<file path="src/rtl/i2s_slave_rx_pkg.sv">
// Shared definitions for the I2S slave receiver: FSM encoding, default sample
// width and I2S channel (word-select) levels.
package i2s_slave_rx_pkg;

  localparam int DEFAULT_WIDTH = 16;

  localparam logic CH_LEFT  = 1'b0;
  localparam logic CH_RIGHT = 1'b1;

  typedef enum logic [1:0] {
    ST_SYNC   = 2'd0,
    ST_WAIT_L = 2'd1,
    ST_RECV   = 2'd2
  } rx_state_e;

endpackage

</file>
<file path="src/rtl/i2s_sync.sv">
// Two-flop synchronizer for one asynchronous input, with async active-low
// reset to a selectable initial level.
module i2s_sync #(
  parameter logic INIT = 1'b0
) (
  input  logic clk,
  input  logic rst_n,
  input  logic d,
  output logic q
);

  logic meta_q, meta_d;
  logic sync_q, sync_d;

  always_comb begin
    meta_d = d;
    sync_d = meta_q;
  end

  always_ff @(posedge clk or negedge rst_n) begin
    if (!rst_n) begin
      meta_q <= INIT;
      sync_q <= INIT;
    end else begin
      meta_q <= meta_d;
      sync_q <= sync_d;
    end
  end

  assign q = sync_q;

endmodule

</file>
<file path="src/rtl/i2s_slave_rx.sv">
// I2S slave receiver: recovers left/right PCM words from an external BCK/LCK/DIN
// stream into the CLK domain and presents them as a pair with a VALID strobe.
module i2s_slave_rx
  import i2s_slave_rx_pkg::*;
#(
  parameter int WIDTH   = DEFAULT_WIDTH,
  parameter int TIMEOUT = 1024
) (
  input  logic             CLK,
  input  logic             RSTN,
  input  logic             BCK,
  input  logic             LCK,
  input  logic             DIN,
  output logic [WIDTH-1:0] L_SMP,
  output logic [WIDTH-1:0] R_SMP,
  output logic             VALID,
  output logic             LOCKED
);

  localparam int CW = $clog2(WIDTH + 1);
  localparam int TW = $clog2(TIMEOUT + 1);

  logic bck_s, lck_s, din_s;

  i2s_sync #(.INIT(1'b0)) u_sync_bck (.clk(CLK), .rst_n(RSTN), .d(BCK), .q(bck_s));
  i2s_sync #(.INIT(1'b0)) u_sync_lck (.clk(CLK), .rst_n(RSTN), .d(LCK), .q(lck_s));
  i2s_sync #(.INIT(1'b0)) u_sync_din (.clk(CLK), .rst_n(RSTN), .d(DIN), .q(din_s));

  logic             bck_prev_q, bck_prev_d;
  logic             rise_q, rise_d;
  logic             smp_lck_q, smp_lck_d;
  logic             smp_din_q, smp_din_d;
  logic             lck_prev_q, lck_prev_d;
  logic [WIDTH-1:0] shift_q, shift_d;
  logic [CW-1:0]    bitcnt_q, bitcnt_d;
  logic [WIDTH-1:0] shadow_q, shadow_d;
  logic [WIDTH-1:0] l_smp_q, l_smp_d;
  logic [WIDTH-1:0] r_smp_q, r_smp_d;
  logic             valid_q, valid_d;
  logic [TW-1:0]    tmo_q, tmo_d;
  rx_state_e        state_q, state_d;

  logic [WIDTH-1:0] sh_app;
  logic [CW-1:0]    cnt_app;
  logic [WIDTH-1:0] word;
  logic             expired;

  always_comb begin
    bck_prev_d = bck_s;
    rise_d     = bck_s & ~bck_prev_q;
    smp_lck_d  = rise_d ? lck_s : smp_lck_q;
    smp_din_d  = rise_d ? din_s : smp_din_q;

    lck_prev_d = lck_prev_q;
    shift_d    = shift_q;
    bitcnt_d   = bitcnt_q;
    shadow_d   = shadow_q;
    l_smp_d    = l_smp_q;
    r_smp_d    = r_smp_q;
    valid_d    = 1'b0;
    state_d    = state_q;

    // Bits beyond WIDTH in a long slot are dropped; the count saturates.
    if (bitcnt_q < CW'(WIDTH)) begin
      sh_app  = {shift_q[WIDTH-2:0], smp_din_q};
      cnt_app = bitcnt_q + CW'(1);
    end else begin
      sh_app  = shift_q;
      cnt_app = bitcnt_q;
    end
    word = sh_app << (CW'(WIDTH) - cnt_app);

    tmo_d = tmo_q;
    if (rise_q)
      tmo_d = '0;
    else if (tmo_q != TW'(TIMEOUT))
      tmo_d = tmo_q + TW'(1);
    expired = !rise_q && (tmo_q >= TW'(TIMEOUT - 1));

    if (rise_q) begin
      if (smp_lck_q != lck_prev_q) begin
        lck_prev_d = smp_lck_q;
        shift_d    = '0;
        bitcnt_d   = '0;
        unique case (state_q)
          ST_SYNC: state_d = ST_WAIT_L;
          ST_WAIT_L: begin
            if (lck_prev_q == CH_LEFT) begin
              shadow_d = word;
              state_d  = ST_RECV;
            end
          end
          ST_RECV: begin
            if (lck_prev_q == CH_LEFT) begin
              shadow_d = word;
            end else if (lck_prev_q == CH_RIGHT) begin
              l_smp_d = shadow_q;
              r_smp_d = word;
              valid_d = 1'b1;
            end
          end
          default: state_d = ST_SYNC;
        endcase
      end else begin
        shift_d  = sh_app;
        bitcnt_d = cnt_app;
      end
    end else if (expired) begin
      state_d  = ST_SYNC;
      shift_d  = '0;
      bitcnt_d = '0;
    end
  end

  always_ff @(posedge CLK or negedge RSTN) begin
    if (!RSTN) begin
      bck_prev_q <= 1'b0;
      rise_q     <= 1'b0;
      smp_lck_q  <= 1'b0;
      smp_din_q  <= 1'b0;
      lck_prev_q <= 1'b0;
      shift_q    <= '0;
      bitcnt_q   <= '0;
      shadow_q   <= '0;
      l_smp_q    <= '0;
      r_smp_q    <= '0;
      valid_q    <= 1'b0;
      tmo_q      <= '0;
      state_q    <= ST_SYNC;
    end else begin
      bck_prev_q <= bck_prev_d;
      rise_q     <= rise_d;
      smp_lck_q  <= smp_lck_d;
      smp_din_q  <= smp_din_d;
      lck_prev_q <= lck_prev_d;
      shift_q    <= shift_d;
      bitcnt_q   <= bitcnt_d;
      shadow_q   <= shadow_d;
      l_smp_q    <= l_smp_d;
      r_smp_q    <= r_smp_d;
      valid_q    <= valid_d;
      tmo_q      <= tmo_d;
      state_q    <= state_d;
    end
  end

  assign L_SMP  = l_smp_q;
  assign R_SMP  = r_smp_q;
  assign VALID  = valid_q;
  assign LOCKED = (state_q == ST_RECV);

endmodule
</file>
<file path="config.mk">
export PLATFORM = asap7
export DESIGN_NAME = i2s_slave_rx
export DESIGN_NICKNAME = d
export VERILOG_FILES = /design/src/rtl/i2s_slave_rx_pkg.sv /design/src/rtl/i2s_sync.sv /design/src/rtl/i2s_slave_rx.sv
export SDC_FILE = /design/constraint.sdc
export NUM_CORES = 1
export LEC_CHECK = 0
export BUFFER_PORTS_ARGS = -buffer_cell BUFx2_ASAP7_75t_R
export CORE_MARGIN = 1.5
export CORE_UTILIZATION = 61
export CORNER = BC
export DETAILED_ROUTE_END_ITERATION = 8
export PLACE_DENSITY = 0.92
export SYNTH_ARGS = -nofsm -noshare
export SYNTH_HDL_FRONTEND = slang
export SYNTH_HIERARCHICAL = 1
export SYNTH_MINIMUM_KEEP_SIZE = 0
export SYNTH_SLANG_ARGS = --single-unit
</file>
<file path="constraint.sdc">
# times in ps, capacitances in fF
create_clock -name CLK -period 280 [get_ports CLK]
set_input_delay 28 -clock CLK [delete_from_list [all_inputs] [get_ports CLK]]
set_output_delay 28 -clock CLK [all_outputs]
set_load 3 [all_outputs]
</file>
# Yosys cells after proc, flatten, opt, wreduce, memory -nomap -nowiden
# Index checks and enable logic that the tools add are counted.
# classes
addsub	3
magnitude_cmp	2
n_eq_ne	7
shifts	1
muxes	19
n_bitwise	3
n_reduce_logical	10
# ops
cell	count
two-way mux 16 bit	4
two-way mux 11 bit	2
two-way mux 5 bit	4
<< shifter 16 x 5 -> 16 bit	1
AND reduction 4 bit	3
adder 11 x 1 -> 11 bit (second input constant)	1
>= comparator 11 x 10 -> 1 bit (second input constant)	1
!= test 11 bit (second input constant)	1
two-way mux 2 bit	4
one-hot mux 2 bit (3 select lines)	1
adder 5 x 1 -> 5 bit (second input constant)	1
< comparator 5 bit (second input constant)	1
subtractor 5 bit (first input constant)	1
two-way mux 1 bit	4
nonzero test 2 bit	2
!= test 3 bit (second input constant)	1
equality test 2 x 1 -> 1 bit (second input constant)	1
equality test 2 bit (second input constant)	1
zero test 2 bit	1
!= test 2 x 1 -> 1 bit (second input constant)	1
!= test 2 bit (second input constant)	1
inverter 1 bit	2
AND reduction 2 bit	1
OR reduction 2 bit	1
4 further kinds	4
# totals
reg_bits	94
out_inout_bits	34
wordCells	64

# Logic depth before layout (Yosys ltp)
# Gate-level depths: netlist (run 1).
# depth
ltp_word	4
depth_mapped	8

# Cells and area by module
# Netlist (run 1), hierarchy kept.
# modules_own_cells
mod	instances	cells_per_inst	area_each_um2
i2s_slave_rx	1	553	75.860
i2s_sync	3	5	0.948

# Least setup slack after synthesis (run 1)
# Ideal clock, no wire load.
# synth_timing
path_kind	flip-flop to flip-flop
from	register tmo_q[0]
to	register shift_q[13]
arrival_ps	223.1
required_time_ps	272.5
slack_ps	49.4
stages_incl_launch_ff	9
n_path_buf	2
period_less_slack_ps	230.6
cell_sequence	DFFASRHQNx1 OR5x1 OR5x1 NOR2x1 OR3x2 OA21x2 BUFx6f BUFx12f OAI22x1
# synth_via
elab_chain_len	3
# synth_rtl
item	line	rtl
start, declared	i2s_slave_rx.sv:40	logic [TW-1:0] tmo_q, tmo_d;
start signal, assigned	i2s_slave_rx.sv:142	tmo_q <= tmo_d;
>= comparator 11 x 10 -> 1 bit	i2s_slave_rx.sv:78	expired = !rise_q && (tmo_q >= TW'(TIMEOUT - 1));
logical AND 1 bit	i2s_slave_rx.sv:78	
nonzero test 2 bit (no source line)	-	
end signal, assigned	i2s_slave_rx.sv:136	shift_q <= shift_d;
end, declared	i2s_slave_rx.sv:34	logic [WIDTH-1:0] shift_q, shift_d;
# Every way passes these cells.
# A chain may end at the register's enable or synchronous reset.

# Final worst setup path (run 1)
# layout_timing
from	register bitcnt_q[1]
to	register r_smp_q[15] (netlist: R_SMP[15])
# layout_via
elab_chain_len	4
# layout_rtl
item	line	rtl
start, declared	i2s_slave_rx.sv:35	logic [CW-1:0] bitcnt_q, bitcnt_d;
start signal, assigned	i2s_slave_rx.sv:137	bitcnt_q <= bitcnt_d;
adder 5 x 1 -> 5 bit / < comparator 5 bit (equally long branches)	i2s_slave_rx.sv:66, i2s_slave_rx.sv:64	
two-way mux 5 bit	i2s_slave_rx.sv:64	if (bitcnt_q < CW'(WIDTH)) begin
subtractor 5 bit	i2s_slave_rx.sv:71	word = sh_app << (CW'(WIDTH) - cnt_app);
<< shifter 16 x 5 -> 16 bit *	i2s_slave_rx.sv:71	
end signal, assigned	i2s_slave_rx.sv:140	r_smp_q <= r_smp_d;
end, declared	i2s_slave_rx.sv:38	logic [WIDTH-1:0] r_smp_q, r_smp_d;
# Mark *: on every way between the ends. The rest lies on a longest branch, timed or not.

==> results of run 1 <==
[layer usage]
| metal | wire, um | share of wire |
|---|---|---|
| M2 | 489 | 0.34 |
| M3 | 772 | 0.53 |
| M4 | 169 | 0.12 |
| M5 | 23 | 0.016 |
| M6 | 0 | 0 |
| M7 | 0 | 0 |
[cell usage in the layout (no fill, tap or decap), drive strengths merged]
cell       Yosys  final
AO22           5      5
OR2           21     21
OAI21          4      4
DFFASRHQN     94     94
NOR2          30     30
CKINVDC        0      1
AND5           2      2
AO31           1      1
XOR2           3      3
NAND2         40     40
AOI21          4      4
AND3          28     28
OAI22         15     15
OA211         23     23
AND4           9      9
OR5            4      4
AOI22          2      2
OR4           16     16
TIEHI          4     94
OA21          38     38
OA22           9      9
INV           80     81
XNOR2          3      3
OR3           16     16
AO221         12     12
BUF           45     77
OA31           1      1
AND2          19     19
AO32           3      3
AO21          37     37
[registers in the layout (all words and copies together) (netlist names), 2 cells and up]
| name | flops |
|---|---|
| bitcnt_q | 5 |
| shift_q | 16 |
| tmo_q | 11 |
| state_q | 2 |
| L_SMP | 16 |
| R_SMP | 16 |
| shadow_q | 16 |
[through the flow]
step	area (sq um)	util	hold WS [ps]
floorplan	82.6	-	11.1
global placement	85.6	0.682	29.1
detailed placement	85.6	0.682	29.1
CTS	88.7	0.706	7.81
global route	88.7	0.706	4.65
finish	88.7	0.706	4.37
[power by group through the flow]
stage | Combinational, W | Clock (W) | Sequential [W]
after floorplan | 0.000628 | 0 | 0.000587
after global placement | 0.000725 | 0 | 0.000614
after detailed placement | 0.000733 | 0 | 0.000618
after CTS | 0.000740 | 0.000361 | 0.000606
after global routing | 0.000773 | 0.000377 | 0.000613
final | 0.000745 | 0.000360 | 0.000607
[cells by family (layout without fill, tap and decap cells)]
family          Yosys count  in the layout
simple gates            185            185
xor+xnor                  6              6
flops                    94             94
buf+inv                 125            159
compound gates          154            154
other cells               4             94
[path summary, 6_finish.rpt]
path                                   start                end  depth (start not counted)
setup / recovery                 bitcnt_q[1]          R_SMP[15]                          6
hold / removal                          RSTN           L_SMP[0]                          2
setup reg to reg                 bitcnt_q[1]          R_SMP[15]                          6
hold reg to reg            u_sync_lck/meta_q       u_sync_lck/q                          1
max in group asynchronous               RSTN         shift_q[9]                          3
min in group CLK                         DIN  u_sync_din/meta_q                          4
[repair_timing]
action | in CTS | in global routing
resized for setup | 0 | 0
endpoints found under the hold margin | 9 | 0
hold buffers | 10 | 0
[worst max-delay path, delay by kind of cell, from the launching register on]
kind	cells	cell delay (ps)
flops	1	68
compound gates	2	54
simple gates	4	128
[layout make-up]
cell class | instances | area (sq um)
Sequential cell | 94 | 35.6
Inverter | 80 | 3.67
Clock inverter | 2 | 0.408
Tie cell | 94 | 4.11
Clock buffer | 14 | 1.97
Multi-Input combinational cell | 345 | 35.6
Timing Repair Buffer | 63 | 4.93
Tap cell | 82 | 2.39
Fill cell | 598 | 36.9
==> summary.md, run 1 <==
| Metric | Value |
|---|---|
| Status | complete, no violations |
| Mapped cell area | 78.7 sq um |
| Site Rows | 41 |
| R2R setup slack | 24 ps |
| Pin count of the biggest net entering global routing | 58 |
| Gate power share | 0.435 |
| Top cells by area, synth | DFFASRHQNx1 (45%), OA21x2 (4.9%), NAND2x1 (4.4%) |
| Worst path cell trace | NAND2x1 > OR3x1 > AND2x2 > OA211x2 > OR5x1 > OA21x2 |
| Diodes inserted | 0 |
| Psw | 0.000664 W |
| Port bufs | 38 |
| Slowest stage cell, crit path | DFFASRHQNx1 |
| Final setup viols | 0 |
| Mapped Cells | 568 |
| Vias per cell | 7.29 |
| GRT Max-Usage Layer | M2 |
| Required @ worst endpoint | 326 ps |
| Crit. End Element | flip-flop |
| Yosys top cell area share | 0.453 |
| Post-Place Worst Slack | 34.9 ps |
| First-pass GRT wire length | 2410 um |
| Clock Pin Slew Worst Setup and Hold Paths | 21 ps |
| Detailed Route WL | 1460 um |
| GRT overflow | 0 |
| XOR/XNOR share of the synthesized area | 0.0122 |
| Setup Fix Bufs, Post-CTS | 0 |
| Longest Clk Path Bufs | 2 |
| Max_cap viols | 0 |
| Max Clk Rate | 3910 MHz |
| Sequential power share | 0.354 |
| # H-tree levels | 3 |
| Area delta synth->final | 12.7% |
| Post-synthesis sequential area ratio | 0.453 |
| # placed instances | 748 |
| CTS tree | built |
| Clk Latency, worst-skew pair | 50 ps |
| Root Buffer | BUFx4 |
| Type of the worst setup path | reg -> reg |
| Post-synthesis compound-gate area fraction | 0.225 |
| Largest family of logic cells by synthesized area | compound AO/OA/AOI/OAI gates |
| Final cell count without fillers | 774 |
| Clk pwr share | 0.210 |
| DR pass1 iterations | 4 |
| Avg WL per Cell | 1.88 um |
| Simple-Gate Fraction of Synth Area | 0.214 |
| Ys Warns | 35 |
| Final Hold Fails | 0 |
| Max rail drop VDD | 5.33 mV |
| Most common library cells after synthesis | DFFASRHQNx1 (94), INVx1 (74), NAND2x1 (40), BUFx2 (39), OA21x2 (38) |
| LEAKAGE | 43.6 nW |
| Die area | 206 sq um |
| Dominant cell type by area after synthesis | DFFASRHQNx1 |
| Initial DRC Count | 167 |
| Total clock sinks | 94 |
| TritonCTS Buffers | 9 |
| Tot GR Track Use | 0.0867 |
| Period utilisation layout | 0.913 |
| Design Power | 0.00171 W |
| Total I/O pin count | 39 |
| Worst EP arrival | 301 ps |
| Clk_skew | 3.89 ps |
| Crit Path Max Fanout | 16 |
| Startpoint type of the worst setup path | flip-flop |
| Fin Setup TNS | 0 ps |
| Setup WS post-layout | 24.4 ps |
| Syn_area_per_cell | 0.139 sq um |
| M4 GRT Util | 0.0246 |
| RD Place Congestion | 0.608 |
| Synthesis-stage register bit count | 94 |
| M2 usage | 0.196 |
| Worst-margin pin slew | 131 ps |
| RSZ-0062 raised after global routing | false |
| M3 Usage GRT | 0.184 |
| Netlist cell types | 36 |
| HPWL after DPL | 1050 um |
| Crit path time final | 256 ps |
| Nets | 692 |
| DRC viols | 0 |
| Worst slew margin | 0.591 |
| Sw frac | 0.388 |
| Vias | 5646 |
| Die height | 14.4 um |
| Initial Util | 0.627 |
| HP Class | in -> async |
| Top_reg_cell synth | DFFASRHQNx1 |
| Vias in the first global route | 4960 |
| Top-count cell post-synth | DFFASRHQNx1 |
| Die width | 14.4 um |
| Max incr delay on CP | 68 ps |
| Core Footprint | 126 sq um |
| PwrDens | 19300 nW/um^2 |
| Max Slew Vio Count | 0 |
| P_int | 0.00105 W |
| Layout cell share with drive strength beyond 1 | 0.296 |
| Antenna-violating nets left | 0 |
| Ys async rst share | 1.00 |
| Adder-Cell Fraction of Synth Area | 0 |
Note: power is estimated with default switching activity, not from simulation.
==> run 2: changes to the inputs <==
--- a/config.mk
+++ b/config.mk
@@ -10,6 +10,7 @@
 export CORE_UTILIZATION = 61
 export CORNER = BC
 export DETAILED_ROUTE_END_ITERATION = 8
+export MAX_ROUTING_LAYER = M5
 export PLACE_DENSITY = 0.92
 export SYNTH_ARGS = -nofsm -noshare
 export SYNTH_HDL_FRONTEND = slang
==> summary.md, run 2 (synthesized netlist as in run 1, its figures left out) <==
| Metric | Value |
|---|---|
| Status | complete, no violations |
| Die area | 206 sq um |
| Period utilisation layout | 0.903 |
| Type of the worst setup path | reg -> reg |
| Initial DRC Count | 191 |
| LEAKAGE | 43.1 nW |
| Worst path cell trace | NAND2x1 > OR3x1 > AND2x2 > OA211x2 > OR5x1 > OA21x2 |
| Die width | 14.4 um |
| Layout cell share with drive strength beyond 1 | 0.296 |
| Reg2reg start | bitcnt_q[0] |
| Vias | 5598 |
| DRC viols | 0 |
| Total I/O pin count | 39 |
| First-pass GRT wire length | 2430 um |
| Worst slew margin | 0.618 |
| HP Class | in -> async |
| Initial Util | 0.627 |
| Vias per cell | 7.23 |
| Max incr delay on CP | 69 ps |
| Startpoint type of the worst setup path | flip-flop |
| Antenna-violating nets left | 0 |
| Required @ worst endpoint | 327 ps |
| # placed instances | 748 |
| Crit path max-delay family | simple AND/OR/NAND/NOR gates |
| Max Clk Rate | 3950 MHz |
| Clk_skew | 5.60 ps |
| Avg WL per Cell | 1.89 um |
| # H-tree levels | 3 |
| Worst setup path startpoint | bitcnt_q[0] |
| Pin count of the biggest net entering global routing | 58 |
| Clock Pin Slew Worst Setup and Hold Paths | 21 ps |
| Diodes inserted | 0 |
| Crit path time final | 253 ps |
| Hold_ws | 5.91 ps |
| RD Place Congestion | 0.655 |
| Slowest stage cell, crit path | DFFASRHQNx1 |
| Fin Setup TNS | 0 ps |
| Final cell count without fillers | 774 |
| Fill count | 586 |
| Core Footprint | 126 sq um |
| Crit Path Max Fanout | 16 |
| Vias in the first global route | 5032 |
| Max rail drop VDD | 5.43 mV |
| Final setup viols | 0 |
| Max_cap viols | 0 |
| PwrDens | 18800 nW/um^2 |
| Leading cell types in the layout, fill and taps excluded | DFFASRHQNx1 (94), TIEHIx1 (94), INVx1 (74) |
| Die height | 14.4 um |
| TritonCTS Buffers | 9 |
| Worst-margin pin slew | 122 ps |
| DR pass1 iterations | 4 |
| Clk Latency, worst-skew pair | 52 ps |
| Longest Clk Path Bufs | 2 |
| Worst path bufs/invs | 0 |
| Detailed Route WL | 1460 um |
| Tot GR Track Use | 0.116 |
| Area delta synth->final | 11.9% |
| Port bufs | 38 |
| Gates resized, CTS repair | 0 |
| Nets | 692 |
| Total clock sinks | 94 |
| Crit. End Element | flip-flop |
| Root Buffer | BUFx4 |
| CTS tree | built |
| GRT overflow | 0 |
| Worst EP arrival | 300 ps |
| Site Rows | 41 |
| RSZ-0062 raised after global routing | false |
| Max Slew Vio Count | 0 |
| HPWL after DPL | 1090 um |
| Final Hold Fails | 0 |
-- run 2: changes by cell type in the layout (fill, tap and decap cells not counted) --
cell	before	now
BUFx2	48	49
BUFx12	3	1
INVx4	1	0
INVx3	6	8
CKINVDCx5p33	1	0
BUFx8	2	1
INVx5	0	2
-- run 2: what timing repair did --
item / CTS / global route
setup buffers: 0 / 0
endpoints found under the setup margin: 0 / 0
hold buffers: 10 / 0
hold endpoints to repair: 11 / 0
-- run 2: path summary, 6_finish.rpt --
path | to | slack, ps | cells after the start
max | shadow_q[15] | 27 | 6
min | L_SMP[0] | 6 | 2
max reg2reg | shadow_q[15] | 27 | 6
min reg2reg | u_sync_lck/q | 34 | 1
max in group asynchronous | shift_q[10] | 188 | 3
min in group CLK | u_sync_lck/meta_q | 10 | 4
-- run 2: metrics by stage --
step / worst slack (ps) / utilization / total power (W) / area [sq um]
after floorplan: 49.4 / - / 0.00121 / 82.6
after global placement: 39.8 / 0.682 / 0.00134 / 85.6
after detailed placement: 33.9 / 0.682 / 0.00135 / 85.6
after CTS: 30.9 / 0.701 / 0.00165 / 88.0
after global routing: 20.9 / 0.701 / 0.00171 / 88.0
final: 27.0 / 0.701 / 0.00166 / 88.0
-- run 2: layout make-up --
| type | instances | area (sq um) | share of cell area |
|---|---|---|---|
| Timing Repair Buffer | 63 | 4.93 | 0.0560 |
| Tap cell | 82 | 2.39 | 0.0272 |
| Tie cell | 94 | 4.11 | 0.0467 |
| Clock buffer | 12 | 1.40 | 0.0159 |
| Multi-Input combinational cell | 345 | 35.6 | 0.404 |
| Sequential cell | 94 | 35.6 | 0.405 |
| Inverter | 80 | 3.67 | 0.0417 |
| Clock inverter | 4 | 0.350 | 0.00397 |
-- run 2: where the power goes --
part / internal (W) / switching, W / total, W
sequential: 0.000518 / 0.0000873 / 0.000606
clock: 0.000131 / 0.000173 / 0.000304
combinational: 0.000343 / 0.000403 / 0.000746
total: 0.000992 / 0.000663 / 0.00166
-- run 2: metal layers --
metal / global-route usage / up-vias / routed length [um]
M7: - / - / 0
M4: 0.0273 / 45 / 165
M2: 0.195 / 3023 / 488
M6: - / 0 / 0
M3: 0.186 / 456 / 772
M1: - / 2074 / -
M5: 0.0244 / 0 / 37
